File: config.mk
export PLATFORM = asap7
export DESIGN_NAME = tv80_bus_responder
export DESIGN_NICKNAME = d
export VERILOG_FILES = /design/src/rtl/tv80_bus_responder_pkg.sv /design/src/rtl/tv80_bus_responder_irq_ctl.sv /design/src/rtl/tv80_bus_responder.sv
export SDC_FILE = /design/constraint.sdc
export NUM_CORES = 1
export LEC_CHECK = 0
export BUFFER_PORTS_ARGS = -buffer_cell BUFx4_ASAP7_75t_R
export CORE_MARGIN = 1
export CORE_UTILIZATION = 55
export CORNER = BC
export CTS_BUF_LIST = BUFx8_ASAP7_75t_R
export DETAILED_ROUTE_END_ITERATION = 8
export PLACE_DENSITY = 0.88
export SETUP_SLACK_MARGIN = 5.0
export SLEW_MARGIN = 40
export SYNTH_ARGS = -nofsm -noshare
export SYNTH_HDL_FRONTEND = slang
export SYNTH_HIERARCHICAL = 1
export SYNTH_MINIMUM_KEEP_SIZE = 0
export SYNTH_SLANG_ARGS = --single-unit
File: constraint.sdc
# times in ps, capacitances in fF
create_clock -name clk -period 190 [get_ports clk]
set_input_delay 19 -clock clk [delete_from_list [all_inputs] [get_ports clk]]
set_output_delay 19 -clock clk [all_outputs]
set_load 10 [all_outputs]
File: src/rtl/tv80_bus_responder_pkg.sv
// Shared definitions for TV80 bus-side target blocks: FSM encodings, defaults, strobe decode.
// Latency: n/a (types, constants and pure decode functions only).
// Backpressure: n/a.
package tv80_bus_responder_pkg;

    typedef logic [7:0] byte_t;

    typedef enum logic [2:0] {
        ST_IDLE    = 3'd0,
        ST_REQ     = 3'd1,
        ST_STRETCH = 3'd2,
        ST_DONE    = 3'd3,
        ST_ABORT   = 3'd4
    } state_e;

    localparam byte_t IDLE_DATA_DFLT = 8'hFF;

    // Backend command captured when a CPU access starts; held stable for the whole request.
    typedef struct packed {
        logic        we;
        logic        io;
        logic [15:0] addr;
        byte_t       wdata;
    } bk_cmd_t;

    // A real memory or I/O read/write. Refresh (mreq with rfsh low) is excluded, and
    // iorq together with m1 is an interrupt acknowledge, not an I/O access.
    function automatic logic cpu_strobe(input logic mreq_n, input logic iorq_n,
                                        input logic rd_n, input logic wr_n,
                                        input logic rfsh_n, input logic m1_n);
        return ((~mreq_n & rfsh_n) | (~iorq_n & m1_n)) & (~rd_n | ~wr_n);
    endfunction

    function automatic logic cpu_intack(input logic iorq_n, input logic m1_n);
        return ~iorq_n & ~m1_n;
    endfunction

endpackage

File: src/rtl/tv80_bus_responder_irq_ctl.sv
// Interrupt control: irq rising-edge detect, pending flag driving int_n, IM2 vector capture.
// Latency: int_n falls one clock after the irq edge is sampled; vector valid one clock after ack.
// Backpressure: none; an edge coinciding with the acknowledge clear keeps the request pending.
// Ports: irq_i/irq_vec_i from the SoC, ack_i from the bus FSM (int-ack detected in IDLE),
//        int_n_o to the CPU, vec_o captured vector for the read-data mux.
module tv80_bus_responder_irq_ctl
    import tv80_bus_responder_pkg::*;
(
    input  logic  clk,
    input  logic  reset_n,
    input  logic  irq_i,
    input  byte_t irq_vec_i,
    input  logic  ack_i,
    output logic  int_n_o,
    output byte_t vec_o
);

    logic  irq_q;
    logic  pending_q, pending_d;
    byte_t vec_q, vec_d;

    always_comb begin
        // Set has priority over the acknowledge clear so a fresh edge is never lost.
        pending_d = (irq_i & ~irq_q) | (pending_q & ~ack_i);
        vec_d     = ack_i ? irq_vec_i : vec_q;
    end

    always_ff @(posedge clk or negedge reset_n) begin
        if (!reset_n) begin
            irq_q     <= 1'b0;
            pending_q <= 1'b0;
            vec_q     <= '0;
        end else begin
            irq_q     <= irq_i;
            pending_q <= pending_d;
            vec_q     <= vec_d;
        end
    end

    assign int_n_o = ~pending_q;
    assign vec_o   = vec_q;

endmodule

File: src/rtl/tv80_bus_responder.sv
// TV80 external-bus target: turns CPU memory/I/O cycles into backend req/ack transactions.
// Latency: wait_n low from the first strobe clock until backend ack, plus MIN_WAIT clocks.
// Backpressure: CPU stalled via wait_n; bk_req held until bk_ack, no new request meanwhile.
// Ports: CPU pins (m1_n/mreq_n/iorq_n/rd_n/wr_n/rfsh_n/a/cpu_dout in, cpu_di/wait_n/int_n out),
//        irq_i/irq_vec_i interrupt source, bk_* synchronous backend request/ack port.
module tv80_bus_responder
    import tv80_bus_responder_pkg::*;
#(
    parameter int unsigned MIN_WAIT  = 0,
    parameter byte_t       IDLE_DATA = IDLE_DATA_DFLT
) (
    input  logic        clk,
    input  logic        reset_n,
    input  logic        m1_n_i,
    input  logic        mreq_n_i,
    input  logic        iorq_n_i,
    input  logic        rd_n_i,
    input  logic        wr_n_i,
    input  logic        rfsh_n_i,
    input  logic [15:0] a_i,
    input  logic [7:0]  cpu_dout_i,
    output logic [7:0]  cpu_di_o,
    output logic        wait_n_o,
    output logic        int_n_o,
    input  logic        irq_i,
    input  logic [7:0]  irq_vec_i,
    output logic        bk_req_o,
    output logic        bk_we_o,
    output logic        bk_io_o,
    output logic [15:0] bk_addr_o,
    output logic [7:0]  bk_wdata_o,
    input  logic        bk_ack_i,
    input  logic [7:0]  bk_rdata_i
);

    localparam logic [3:0] STRETCH_LOAD = 4'(MIN_WAIT);

    state_e     state_q, state_d;
    bk_cmd_t    cmd_q, cmd_d;
    logic       bk_req_q, bk_req_d;
    byte_t      cpu_di_q, cpu_di_d;
    logic       di_vec_q, di_vec_d;
    logic [3:0] cnt_q, cnt_d;

    logic       strobe;
    logic       intack;
    logic       cmd_load;
    logic       ack_take;
    logic       rd_load;
    logic       vec_load;
    logic       stretch_load;
    logic       di_clr;
    byte_t      vec;

    assign strobe = cpu_strobe(mreq_n_i, iorq_n_i, rd_n_i, wr_n_i, rfsh_n_i, m1_n_i);
    assign intack = cpu_intack(iorq_n_i, m1_n_i);

    // ---------------- FSM: state register ----------------
    always_ff @(posedge clk or negedge reset_n) begin
        if (!reset_n) begin
            state_q <= ST_IDLE;
        end else begin
            state_q <= state_d;
        end
    end

    // ---------------- FSM: next state ----------------
    always_comb begin
        state_d = state_q;
        unique case (state_q)
            ST_IDLE: begin
                if (strobe) begin
                    state_d = ST_REQ;
                end else if (intack) begin
                    state_d = ST_DONE;
                end
            end
            ST_REQ: begin
                // An ack in the same clock the strobe vanishes closes the transaction
                // outright; waiting in ABORT for a second ack would never end.
                if (bk_ack_i) begin
                    if (!strobe) begin
                        state_d = ST_IDLE;
                    end else if (MIN_WAIT > 0) begin
                        state_d = ST_STRETCH;
                    end else begin
                        state_d = ST_DONE;
                    end
                end else if (!strobe) begin
                    state_d = ST_ABORT;
                end
            end
            ST_STRETCH: begin
                if (cnt_q <= 4'd1) begin
                    state_d = ST_DONE;
                end
            end
            ST_DONE: begin
                if (!strobe && !intack) begin
                    state_d = ST_IDLE;
                end
            end
            ST_ABORT: begin
                if (bk_ack_i) begin
                    state_d = ST_IDLE;
                end
            end
            default: state_d = ST_IDLE;
        endcase
    end

    // ---------------- FSM: outputs and datapath controls ----------------
    always_comb begin
        // Combinational so the CPU sees wait low in the very T-state the strobe appears;
        // all inputs come straight from CPU flops, so no loop is formed.
        wait_n_o     = ~((strobe & (state_q != ST_DONE)) | (state_q == ST_STRETCH));
        cmd_load     = (state_q == ST_IDLE) & strobe;
        ack_take     = bk_ack_i & ((state_q == ST_REQ) | (state_q == ST_ABORT));
        rd_load      = (state_q == ST_REQ) & bk_ack_i & strobe & ~cmd_q.we;
        vec_load     = (state_q == ST_IDLE) & ~strobe & intack;
        stretch_load = (state_q == ST_REQ) & (state_d == ST_STRETCH);
        di_clr       = (state_q == ST_DONE) & (state_d == ST_IDLE);
    end

    // ---------------- Datapath next state ----------------
    always_comb begin
        cmd_d    = cmd_q;
        bk_req_d = bk_req_q;
        cpu_di_d = cpu_di_q;
        di_vec_d = di_vec_q;
        cnt_d    = cnt_q;

        if (cmd_load) begin
            cmd_d.we    = ~wr_n_i;
            cmd_d.io    = ~iorq_n_i;
            cmd_d.addr  = a_i;
            cmd_d.wdata = cpu_dout_i;
            bk_req_d    = 1'b1;
        end
        if (ack_take) begin
            bk_req_d = 1'b0;
        end
        if (rd_load) begin
            cpu_di_d = bk_rdata_i;
        end
        if (vec_load) begin
            di_vec_d = 1'b1;
        end
        if (di_clr) begin
            cpu_di_d = IDLE_DATA;
            di_vec_d = 1'b0;
        end
        if (stretch_load) begin
            cnt_d = STRETCH_LOAD;
        end else if (state_q == ST_STRETCH) begin
            cnt_d = cnt_q - 4'd1;
        end
    end

    always_ff @(posedge clk or negedge reset_n) begin
        if (!reset_n) begin
            cmd_q    <= '0;
            bk_req_q <= 1'b0;
            cpu_di_q <= IDLE_DATA;
            di_vec_q <= 1'b0;
            cnt_q    <= '0;
        end else begin
            cmd_q    <= cmd_d;
            bk_req_q <= bk_req_d;
            cpu_di_q <= cpu_di_d;
            di_vec_q <= di_vec_d;
            cnt_q    <= cnt_d;
        end
    end

    tv80_bus_responder_irq_ctl u_irq_ctl (
        .clk       (clk),
        .reset_n   (reset_n),
        .irq_i     (irq_i),
        .irq_vec_i (irq_vec_i),
        .ack_i     (vec_load),
        .int_n_o   (int_n_o),
        .vec_o     (vec)
    );

    // The vector lives in the irq block; a flag selects it during int-ack so cpu_di stays registered.
    assign cpu_di_o   = di_vec_q ? vec : cpu_di_q;
    assign bk_req_o   = bk_req_q;
    assign bk_we_o    = cmd_q.we;
    assign bk_io_o    = cmd_q.io;
    assign bk_addr_o  = cmd_q.addr;
    assign bk_wdata_o = cmd_q.wdata;

endmodule

# Yosys cells after proc, flatten, opt, wreduce, memory -nomap -nowiden
# Cells that the tools add are included.
dict set report totals {
  ff_bits 53
  input_bits 50
  out_inout_bits 37
  word_cells 79
}
dict set report op_classes {
  add_sub_neg 1
  magnitude_cmp 1
  n_eq_ne 6
  n_mux 18
  bitwise_logic 32
  n_reduce_logical 9
}
# operator count
set op_table {}
lappend op_table {{$mux 8} 3}
lappend op_table {{$mux 3} 7}
lappend op_table {{$and 1x1->1} 16}
lappend op_table {{$pmux 3 s5} 1}
lappend op_table {{$not 1->1} 11}
lappend op_table {{$eq 3x2->1 const B} 3}
lappend op_table {{$mux 4} 2}
lappend op_table {{$reduce_bool 2->1} 4}
lappend op_table {{$logic_not 3->1} 2}
lappend op_table {{$or 1x1->1} 5}
lappend op_table {{$le 4x1->1 const B} 1}
lappend op_table {{$mux 1} 4}
lappend op_table {{$sub 4x1->4 const B} 1}
lappend op_table {{$eq 3x1->1 const B} 1}
lappend op_table {{$eq 3x3->1 const B} 1}
lappend op_table {{$ne 3x2->1 const B} 1}
lappend op_table {{$logic_not 1->1} 2}
lappend op_table {{$mux 2} 1}
lappend op_table {{$logic_and 1x1->1} 1}

# Logic depth before layout (Yosys ltp)
# Gate-level depths: netlist (run 1).
dict set report logic_depth {
  ltp_word 11
  mapped_depth 8
  ltp_nobuf 6
}

# Hierarchy
# Netlist (run 1), hierarchy kept.
# module instances cells_each area_each_um2 seq_area_each_um2
set by_module_without_submodules {}
lappend by_module_without_submodules {tv80_bus_responder 1 221 32.674 16.300}
lappend by_module_without_submodules {tv80_bus_responder_irq_ctl 1 41 6.401 3.791}

# Worst setup path after synthesis (run 1)
# No wires, ideal clock.
dict set report synth_timing {
  path_type {reg2reg}
  startpoint {register state_q[2]}
  endpoint {register u_irq_ctl.vec_q[0], in the netlist u_irq_ctl/vec_o[0]}
  setup_ps 14.6
  t_arrival_ps 157.0
  t_required_ps 175.4
  slack_ps 18.4
  stages_incl_launch_ff 7
  path_buffers 3
  period_less_slack_ps 171.6
  cell_sequence {DFFASRHQNx1 > BUFx4f > AND4x2 > AND2x2 > BUFx6f > BUFx12f > OA21x2}
}
dict set report synth_via {
  elab_chain_len 3
}
# element line_no
set synth_rtl {}
lappend synth_rtl {{start, declared} tv80_bus_responder.sv:38} ;# state_e state_q, state_d;
lappend synth_rtl {{start signal, assigned} tv80_bus_responder.sv:63} ;# state_q <= state_d;
lappend synth_rtl {{$logic_not 3->1} tv80_bus_responder.sv:120} ;# vec_load = (state_q == ST_IDLE) & ~strobe & intack;
lappend synth_rtl {{$and 1x1->1 (2 in a row)} tv80_bus_responder.sv:120}
lappend synth_rtl {{via vec_load} tv80_bus_responder.sv:50} ;# logic vec_load;
lappend synth_rtl {{end signal, assigned} tv80_bus_responder_irq_ctl.sv:36} ;# vec_q <= vec_d;
lappend synth_rtl {{end, declared} tv80_bus_responder_irq_ctl.sv:20} ;# byte_t vec_q, vec_d;
# The timed path passes the listed nets, and every way through them passes these cells.
# A chain may end at the register's enable or synchronous reset.

# Final worst setup path (run 1)
dict set report layout_timing {
  startpoint {register state_q[0]}
  endpoint {output port wait_n_o}
}
dict set report layout_via {
  elab_chain_len 4
  elab_cells_between_ends 5
  cone_classes {eq/ne: 2; bitwise: 3}
}
# element line_no
set layout_rtl {}
lappend layout_rtl {{$ne 3x2->1} tv80_bus_responder.sv:116} ;# wait_n_o = ~((strobe & (state_q != ST_DONE)) | (state_q == ST_STRETCH));
lappend layout_rtl {{$and 1x1->1} tv80_bus_responder.sv:116}
lappend layout_rtl {{$or 1x1->1 *} tv80_bus_responder.sv:116}
lappend layout_rtl {{$not 1->1 *} tv80_bus_responder.sv:116}
lappend layout_rtl {{end, declared} tv80_bus_responder.sv:23} ;# output logic wait_n_o,
# Every way passes the cells marked *; elsewhere a longest branch is shown, timed or not.

==> results of run 1 <==
## registers in the layout, indices dropped and copies added (netlist names)
register             flops
bk_addr_o               16
bk_io_o                  1
bk_req_o                 1
bk_wdata_o               8
bk_we_o                  1
cnt_q                    4
cpu_di_q                 8
di_vec_q                 1
state_q                  3
u_irq_ctl/irq_q          1
u_irq_ctl/pending_q      1
u_irq_ctl/vec_o          8
## through the flow
| step | instances | hold slack (ps) |
|---|---|---|
| after floorplan | 313 | -6.79 |
| after global placement | 455 | 26.1 |
| after detailed placement | 455 | 26.0 |
| after CTS | 478 | 0.206 |
| after global routing | 488 | 0.0410 |
| final | 488 | 0.428 |
## per-layer routing
layer	vias to the layer above	part of all wire [%]	GRT usage, %
M4	68	8.7	2.81
M2	1499	34	18.7
M3	191	48	16.7
M1	1108	-	-
M5	0	8.6	4.46
M7	-	0	0
M6	0	0	0
## final timing paths
| check | to | startpoint | slack (ps) | cells past startpoint |
|---|---|---|---|---|
| worst max register to register | cpu_di_q[7] | state_q[1] | 8 | 5 |
| max in group asynchronous | cpu_di_q[5] | reset_n | 121 | 2 |
| min in group asynchronous | bk_addr_o[3] | reset_n | 3 | 2 |
| worst min-delay path | bk_addr_o[11] | a_i[11] | 0.4 | 2 |
| worst min register to register | bk_req_o | bk_req_o | 40 | 1 |
| worst max-delay path | wait_n_o | state_q[0] | 6 | 5 |
## cell families (layout without fill, tap and decap cells)
family | count (synthesis) | count (layout) | synth area share [%]
AND/OR/NAND/NOR | 81 | 81 | 19.2
flip-flops | 53 | 53 | 51.4
buffers and inverters | 58 | 173 | 10.0
XOR/XNOR | 4 | 4 | 1.64
AO/OA/AOI/OAI | 64 | 64 | 17.5
other | 2 | 53 | 0.224
## Yosys cell counts
master and count:
AND2x2_ASAP7_75t_R 4, AND3x1_ASAP7_75t_R 13, AND3x2_ASAP7_75t_R 1, AND4x1_ASAP7_75t_R 1, AND4x2_ASAP7_75t_R 1, AND5x2_ASAP7_75t_R 1, AO21x1_ASAP7_75t_R 14, AO21x2_ASAP7_75t_R 20
AO221x1_ASAP7_75t_R 1, AO22x1_ASAP7_75t_R 1, AO22x2_ASAP7_75t_R 1, AOI211x1_ASAP7_75t_R 1, AOI21x1_ASAP7_75t_R 8, BUFx12f_ASAP7_75t_R 1, BUFx2_ASAP7_75t_R 1, BUFx3_ASAP7_75t_R 2
BUFx4f_ASAP7_75t_R 1, BUFx6f_ASAP7_75t_R 9, DFFASRHQNx1_ASAP7_75t_R 53, INVx1_ASAP7_75t_R 41, INVx2_ASAP7_75t_R 3, NAND2x1_ASAP7_75t_R 13, NAND2x2_ASAP7_75t_R 2, NOR2x1_ASAP7_75t_R 34
OA211x2_ASAP7_75t_R 3, OA21x2_ASAP7_75t_R 6, OAI21x1_ASAP7_75t_R 8, OAI22x1_ASAP7_75t_R 1, OR3x1_ASAP7_75t_R 8, OR3x2_ASAP7_75t_R 2, OR4x1_ASAP7_75t_R 1, TIEHIx1_ASAP7_75t_R 2
XNOR2x2_ASAP7_75t_R 4
## layout make-up
cell class,instances,area (um^2),share of cell area (%)
sequential,53,20.1,37.0
multi-input combinational,149,15.0,27.7
timing repair buffer,121,11.9,21.9
tie,53,2.32,4.27
inverter,44,2.00,3.68
tap,60,1.75,3.22
clock buffer,6,1.05,1.93
clock inverter,2,0.117,0.215
## power by group
part	internal, mW	switching, mW	leakage, nW
sequential	0.697	0.157	6.25
combinational	0.719	0.983	20.5
clock	0.147	0.135	0.978
total	1.56	1.27	27.7
## worst max-delay path, delay by kind of cell, from the launching register on
family	cells	cell delay, ps
flops	1	45
buf+inv	3	54
compound gates	1	16
simple gates	1	11
## what timing repair did
item	in CTS	in global routing
pin swaps	0	1
setup buffers	3	5
hold buffers	12	5
endpoints found under the hold margin	12	17
gates resized for setup	3	1
endpoints found under the setup margin	11	13
==> impl_metrics.csv, run 1 <==
group,metric,value,unit
outcome,status,"finished, final reports clean",
critical_path,critical_path_peak_fanout,3,
yosys,synth.area.top_cells,"DFFASRHQNx1_ASAP7_75t_R 51%, NOR2x1_ASAP7_75t_R 7.6%, AO21x2_ASAP7_75t_R 5.2%",
sta,rsz0062_at_grt,"true",
place,port_buffers,86,
clock_network,clockBufferDepth,2,
yosys,area_leader_netlist,"DFFASRHQNx1_ASAP7_75t_R",
yosys,post_synth_inst_count,262,
sta,setup_viol,0,
routing,avgRoutedWirePerCell,1.53,um
finish,final_cell_mix,"85 x BUFx4_ASAP7_75t_R, 53 x DFFASRHQNx1_ASAP7_75t_R, 53 x TIEHIx1_ASAP7_75t_R",
finish,drive_gt1_share,41.4,%
place,dpl.hpwl,562,um
routing,detailroute.via_count,2866,
routing,routed_via_density,5.87,
floorplanning,vert_die_dim,10.4,um
finish,final_core_util,80.0,%
yosys,post_synth_num_cell_types,33,
grt,grt_first_pass_wirelength,1.24,mm
critical_path,setup.worst_path.start_class,"flip-flop",
grt,grt_start_max_net_pins,54,
yosys,synth-seq-cells,53,
yosys,yosysSeqAreaShare,51.4,%
grt,global_route.usage.total,8.64,%
critical_path,worstPathCellList,"BUFx3 -> NAND2x1 -> BUFx3 -> OA21x2 -> BUFx4f",
run,maxCapViolCount,0,
yosys,postSynthAreaPerCell,0.149,um^2
power_and_ir_drop,peakVddDrop,12.5,mV
clock_network,cts_clk_pin_slew_worst_paths,15,ps
sta,fin_skew,2.48,ps
power_and_ir_drop,power.leakage,27.7,nW
clock_network,worst_skew_pair.late_latency,37,ps
place,placement.setup.worst_slack,6.34,ps
yosys,synth.top_cell.area_share,51.4,%
sta,max_freq,5.43,GHz
place,routabilityCongestion,0.541,
floorplanning,ports,87,
critical_path,worst-endpoint-required,171,ps
routing,ant_nets,0,
routing,drt-pass1-iter-count,3,
routing,routed-wl-m4,65,um
routing,detail_route.drc_violations,0,
critical_path,setup.worst_path.end_class,"primary output",
sta,layout_min_cycle_time,184,ps
routing,wirelength,746,um
finish,layout_commonest_cell,"BUFx4_ASAP7_75t_R",
place,placement.cell_area,51.0,um^2
floorplanning,chipWidth,10.4,um
min_path,min_path_type,"in -> reg",
grt,vias_in_the_first_global_route,2760,
floorplanning,start_util,57.6,%
sta,timing.setup.tns,0,ps
floorplanning,std_cell_rows,30,
critical_path,crit_path_top_delay_cell,"DFFASRHQNx1_ASAP7_75t_R",
finish,area_growth_syn_to_layout,38.9,%
routing,detail_route.iter0.violations,76,
clock_network,cts_made_buffers,5,
sta,max_slew_margin,61.3,%
finish,diodes,0,
finish,filler_cell_count,325,
sta,post-route-worst-setup-slack,6.00,ps
sta,timing.final.hold_violations,0,
critical_path,timing.critical_path.arrival,165,ps
yosys,yosysWarningCount,33,
clock_network,htree_num_levels,2,
finish,finalNetCount,477,
critical_path,critPathKind,"reg -> out",
power_and_ir_drop,fin_total_pwr,2.84,mW
routing,wirelength_m2,257,um
grt,grt.overflow.total,0,
sta,final-max-slew-violation-count,0,
yosys,syn_area,39.1,um^2
routing,m3_wirelength,359,um
power_and_ir_drop,power_per_cell_area,52300,nW/um^2
clock_network,clock_tree_root_driver_cell,"BUFx8_ASAP7_75t_R",
finish,area_of_all_placed_cells_without_fillers,54.3,um^2
clock_network,tritoncts,"done",
sta,worst_slew_pin_slew,124,ps
floorplanning,floorplan.core_area,67.8,um^2
floorplanning,floorplan.die_area,109,um^2
critical_path,critPathMaxStageDelay,45,ps
sta,finalCritPeriodShare,96.8,%
critical_path,timing.critical_path.mode_cell,"BUFx3_ASAP7_75t_R",
clock_network,cts_sinks,53,
(Power assumes the default switching activity.)
==> inputs of run 2 (changes only) <==
Settings changed: RECOVER_POWER set to 50.
==> run 2 against run 1 <==
Effect of this change:
- flip-flop and latch count unchanged
- power is 0.87% lower
- hold slack barely moved
- final area decreased by 0.59%
- combinational power barely moved
- sequential power barely moved
- clock-buffer cell count is the same
- final cell count stayed put
- non-clock buffer count stayed put
- routed wire length increased by 0.27%
- critical endpoint unchanged
- highest routed layer unchanged
==> impl_metrics.csv, run 2 (synthesis gave the netlist of run 1 again) <==
group,metric,value,unit
power_and_ir_drop,power_per_cell_area,52200,nW/um^2
sta,final-max-slew-violation-count,0,
grt,global_route.usage.total,8.64,%
clock_network,tritoncts,"done",
floorplanning,chipWidth,10.4,um
routing,ant_nets,0,
finish,finalNetCount,477,
place,port_buffers,86,
floorplanning,std_cell_rows,30,
clock_network,htree_num_levels,2,
sta,worst_slew_pin_slew,196,ps
floorplanning,ports,87,
critical_path,critical_path_peak_fanout,3,
clock_network,cts_clk_pin_slew_worst_paths,15,ps
critical_path,timing.critical_path.arrival,165,ps
critical_path,critPathKind,"reg -> out",
critical_path,worst-endpoint-required,171,ps
critical_path,crit_path_top_delay_cell,"DFFASRHQNx1_ASAP7_75t_R",
sta,layout_min_cycle_time,184,ps
place,dp.cells,455,
routing,wirelength,748,um
place,dpl.hpwl,562,um
sta,max_slew_margin,38.8,%
power_and_ir_drop,power.leakage,27.4,nW
finish,drive_gt1_share,41.4,%
sta,holdWs,0.427,ps
routing,avgRoutedWirePerCell,1.53,um
grt,grt_first_pass_wirelength,1.24,mm
routing,detail_route.drc_violations,0,
power_and_ir_drop,peakVddDrop,12.5,mV
finish,diodes,0,
finish,area_growth_syn_to_layout,38.1,%
run,maxCapViolCount,0,
power_and_ir_drop,fin_total_pwr,2.81,mW
sta,setup_viol,0,
grt,vias_in_the_first_global_route,2760,
routing,routed_via_density,5.88,
critical_path,critPathMaxStageDelay,45,ps
clock_network,clockBufferDepth,2,
critical_path,worstPathCellList,"BUFx3 -> NAND2x1 -> BUFx3 -> OA21x2 -> BUFx4f",
sta,timing.final.hold_violations,0,
outcome,status,"finished, final reports clean",
critical_path,timing.critical_path.mode_cell,"BUFx3_ASAP7_75t_R",
routing,detail_route.iter0.violations,77,
routing,drt-pass1-iter-count,3,
finish,layout_commonest_cell,"BUFx4_ASAP7_75t_R",
floorplanning,start_util,57.6,%
critical_path,path_buf_inv,3,
finish,filler_cell_count,333,
finish,largest_register_ff_count,16,
place,routabilityCongestion,0.541,
finish,layoutNonFillerInstCount,488,
critical_path,setup.worst_path.end_class,"primary output",
clock_network,cts_made_buffers,5,
floorplanning,vert_die_dim,10.4,um
critical_path,crit_family,"buffers and inverters",
grt,grt_start_max_net_pins,54,
floorplanning,floorplan.core_area,67.8,um^2
routing,detailroute.via_count,2869,
grt,grt.overflow.total,0,
min_path,min_path_type,"in -> reg",
clock_network,worst_skew_pair.late_latency,37,ps
finish,final_cell_mix,"75 x BUFx4_ASAP7_75t_R, 53 x DFFASRHQNx1_ASAP7_75t_R, 53 x TIEHIx1_ASAP7_75t_R",
clock_network,cts_sinks,53,
critical_path,setup.worst_path.start_class,"flip-flop",
sta,timing.setup.tns,0,ps
floorplanning,floorplan.die_area,109,um^2
sta,rsz0062_at_grt,"true",
clock_network,clock_tree_root_driver_cell,"BUFx8_ASAP7_75t_R",
sta,fin_skew,2.50,ps
sta,finalCritPeriodShare,96.9,%
sta,max_freq,5.43,GHz
## run 2: cell types whose count changed in the layout (fill, tap and decap cells not counted)
cell	change
BUFx2_ASAP7_75t_R	+12
BUFx3_ASAP7_75t_R	-2
BUFx4_ASAP7_75t_R	-10
## run 2: worst reg2reg max path, delay by kind of cell, from the launching register on
family                 cells  stage delay, ps
buffers and inverters      2              29
DFF                        1              45
and+or+nand+nor            4              96
## run 2: power breakdown
| part | total (mW) | switching, mW | leakage, nW | internal, mW |
|---|---|---|---|---|
| Combinational | 1.68 | 0.984 | 20.1 | 0.694 |
| Sequential | 0.854 | 0.156 | 6.25 | 0.697 |
| Clock | 0.282 | 0.135 | 0.978 | 0.147 |
## run 2: through the flow
stage          utilization, %  cell area (um^2)  worst slack [ps]
2_1_floorplan               -              41.3              18.4
3_3_place_gp             75.2              51.0              9.02
3_5_place_dp             75.2              51.0              6.34
4_1_cts                  78.7              53.3              5.29
5_1_grt                  79.6              53.9              2.67
6_report                 79.6              53.9              5.91
## run 2: path summary, 6_finish.rpt
check	startpoint	end	slack (ps)	cells after the start
worst min-delay path	a_i[11]	bk_addr_o[11]	0.4	2
min in group asynchronous	reset_n	bk_addr_o[3]	22	2
worst min register to register	bk_req_o	bk_req_o	40	1
worst max-delay path	state_q[0]	wait_n_o	6	5
worst max register to register	state_q[0]	cpu_di_q[4]	8	6
max in group asynchronous	reset_n	cpu_di_q[5]	84	2
## run 2: cell type report
| type | instances | area [um^2] | share of cell area [%] |
|---|---|---|---|
| tap | 60 | 1.75 | 3.24 |
| inverter | 44 | 2.00 | 3.70 |
| timing repair buffer | 121 | 11.6 | 21.5 |
| clock inverter | 2 | 0.117 | 0.216 |
| clock buffer | 6 | 1.05 | 1.95 |
| sequential | 53 | 20.1 | 37.2 |
| tie | 53 | 2.32 | 4.30 |
| multi-input combinational | 149 | 15.0 | 27.9 |
## run 2: metal layers
layer	up-vias	track usage [%]	wire length, um
M7	-	0	0
M6	0	0	0
M5	0	4.46	66
M4	70	2.81	62
M3	188	16.7	358
M2	1503	18.7	260
M1	1108	-	-
## run 2: what timing repair did
item                                    CTS  global route
endpoints found under the setup margin   11            13
pin swaps                                 0             1
hold endpoints to repair                 12            17
setup buffers                             3             5
resized for setup                         3             1
hold buffers                             12             5
==> inputs of run 3 (changes only) <==
Clock period 190 ps to 210 ps, I/O delays scaled along.
==> run 3 against run 2 <==
Effect of this change:
- the flow now finishes with violations (negative hold slack)
- clock skew rose by 0.49 ps
- final area decreased by 4.3%
- die area did not move
- final cell count is 4.5% lower
- core utilization fell by 3.4 points
- routed wire length down 2.1%
- sequential power decreased by 9.0%
- hold slack got worse by 1.2 ps
- combinational power shrank 15%
- power decreased by 13%
- critical path type unchanged
- highest routed layer unchanged
==> impl_metrics.csv, run 3 (synthesis gave the netlist of run 1 again) <==
group,metric,value,unit
outcome,status,"finished with violations",
outcome,failed_checks,"negative hold slack",
sta,holdWs,-0.724,ps
finish,layout_commonest_cell,"BUFx4_ASAP7_75t_R",
run,maxCapViolCount,0,
sta,timing.final.hold_violations,2,
sta,layout_min_cycle_time,200,ps
clock_network,clockBufferDepth,2,
finish,multi_input_comb_area,15.0,um^2
place,port_buffers,86,
place,dpl.hpwl,573,um
min_path,min_path_type,"in -> reg",
routing,detail_route.drc_violations,0,
critical_path,critical_path_peak_fanout,10,
floorplanning,chipWidth,10.4,um
routing,detailroute.via_count,2733,
finish,layoutNonFillerInstCount,466,
critical_path,critPathMaxStageDelay,67,ps
sta,finalCritPeriodShare,95.1,%
clock_network,htree_num_levels,2,
critical_path,crit_path_top_delay_cell,"DFFASRHQNx1_ASAP7_75t_R",
critical_path,timing.critical_path.arrival,179,ps
clock_network,cts_sinks,53,
routing,detail_route.iter0.violations,76,
sta,max_slew_margin,43.1,%
place,dp.cells,450,
clock_network,worst_skew_pair.late_latency,38,ps
power_and_ir_drop,fin_total_pwr,2.44,mW
critical_path,worst-endpoint-required,189,ps
grt,grt.overflow.total,0,
floorplanning,ports,87,
routing,avgRoutedWirePerCell,1.57,um
grt,grt_first_pass_wirelength,1.21,mm
floorplanning,start_util,57.6,%
sta,fin_skew,2.99,ps
finish,area_growth_syn_to_layout,32.1,%
power_and_ir_drop,power_per_cell_area,47300,nW/um^2
critical_path,setup.worst_path.start_class,"flip-flop",
sta,worst_slew_pin_slew,182,ps
clock_network,clock_tree_root_driver_cell,"BUFx8_ASAP7_75t_R",
power_and_ir_drop,peakVddDrop,10.3,mV
floorplanning,floorplan.die_area,109,um^2
sta,timing.setup.tns,0,ps
power_and_ir_drop,power.leakage,25.5,nW
finish,diodes,0,
finish,final_core_util,76.2,%
critical_path,worstPathCellList,"INVx2 -> AO21x1 -> OA21x2 -> BUFx4",
routing,ant_nets,0,
floorplanning,std_cell_rows,30,
clock_network,cts_made_buffers,5,
finish,largest_register_ff_count,16,
routing,m3_wirelength,352,um
sta,setup_viol,0,
routing,wirelength_m2,243,um
clock_network,cts_clk_pin_slew_worst_paths,17,ps
finish,finalNetCount,455,
grt,global_route.usage.total,8.57,%
finish,final_cell_mix,"69 x BUFx4_ASAP7_75t_R, 53 x DFFASRHQNx1_ASAP7_75t_R, 53 x TIEHIx1_ASAP7_75t_R",
floorplanning,vert_die_dim,10.4,um
finish,regArea,20.1,um^2
grt,vias_in_the_first_global_route,2635,
place,routabilityCongestion,0.531,
critical_path,critPathKind,"reg -> out",
sta,final-max-slew-violation-count,0,
finish,drive_gt1_share,37.7,%
finish,filler_cell_count,340,
sta,max_freq,5.01,GHz
sta,rsz0062_at_grt,"false",
critical_path,setup.worst_path.end_class,"primary output",
routing,wirelength,732,um
routing,drt-pass1-iter-count,4,
grt,grt_start_max_net_pins,54,
routing,routed-wl-m4,71,um
floorplanning,floorplan.core_area,67.8,um^2
routing,routed_via_density,5.86,
clock_network,tritoncts,"done",
-- run 3: worst max-delay path, delay by kind of cell (launching register included) --
kind | cells | cell delay, ps
DFF | 1 | 67
AOI/OAI and AO/OA | 2 | 33
buffers and inverters | 2 | 39
-- run 3: metrics by stage --
step                hold slack, ps  setup slack, ps  instance area [um^2]
floorplan                    -4.79             38.4                  41.3
global placement              27.8             27.6                  50.4
detailed placement            28.0             24.3                  50.4
CTS                         0.0113             9.85                  51.6
global route                0.0343             5.71                  51.6
finish                      -0.724             10.4                  51.6
-- run 3: layout make-up --
cell class / count / area share, %
Clock inverter: 3 / 0.424
Clock buffer: 5 / 1.69
Inverter: 44 / 3.78
Sequential cell: 53 / 38.9
Tap cell: 60 / 3.39
Multi-Input combinational cell: 149 / 29.0
Timing Repair Buffer: 99 / 18.3
Tie cell: 53 / 4.49
-- run 3: final timing paths --
| path | startpoint | to | slack [ps] | depth (start not counted) |
|---|---|---|---|---|
| min in group asynchronous | reset_n | bk_wdata_o[6] | 26 | 2 |
| setup reg to reg | state_q[0] | cpu_di_q[5] | 14 | 5 |
| max in group asynchronous | reset_n | cpu_di_q[7] | 110 | 2 |
| hold / removal | cpu_dout_i[0] | bk_wdata_o[0] | -0.7 | 2 |
| hold reg to reg | bk_req_o | bk_req_o | 40 | 1 |
| setup / recovery | state_q[1] | wait_n_o | 10 | 4 |
-- run 3: layer usage --
layer	part of all wire [%]	vias up	GRT usage, %
M6	0	0	0
M4	9.7	69	3.47
M1	-	1064	-
M2	33	1424	18.0
M5	8.7	0	4.34
M7	0	-	0
M3	48	176	16.5
-- run 3: what timing repair did --
item / CTS / global route
hold buffers: 2 / 5
setup buffers: 0 / 1
hold endpoints to repair: 1 / 9
gates resized for setup: 0 / 0
endpoints found under the setup margin: 0 / 1
-- run 3: power by group --
group | leakage, nW | switching (mW) | internal [mW]
clock network | 0.908 | 0.126 | 0.116
registers | 6.25 | 0.147 | 0.630
logic | 18.3 | 0.869 | 0.555
total | 25.5 | 1.14 | 1.30
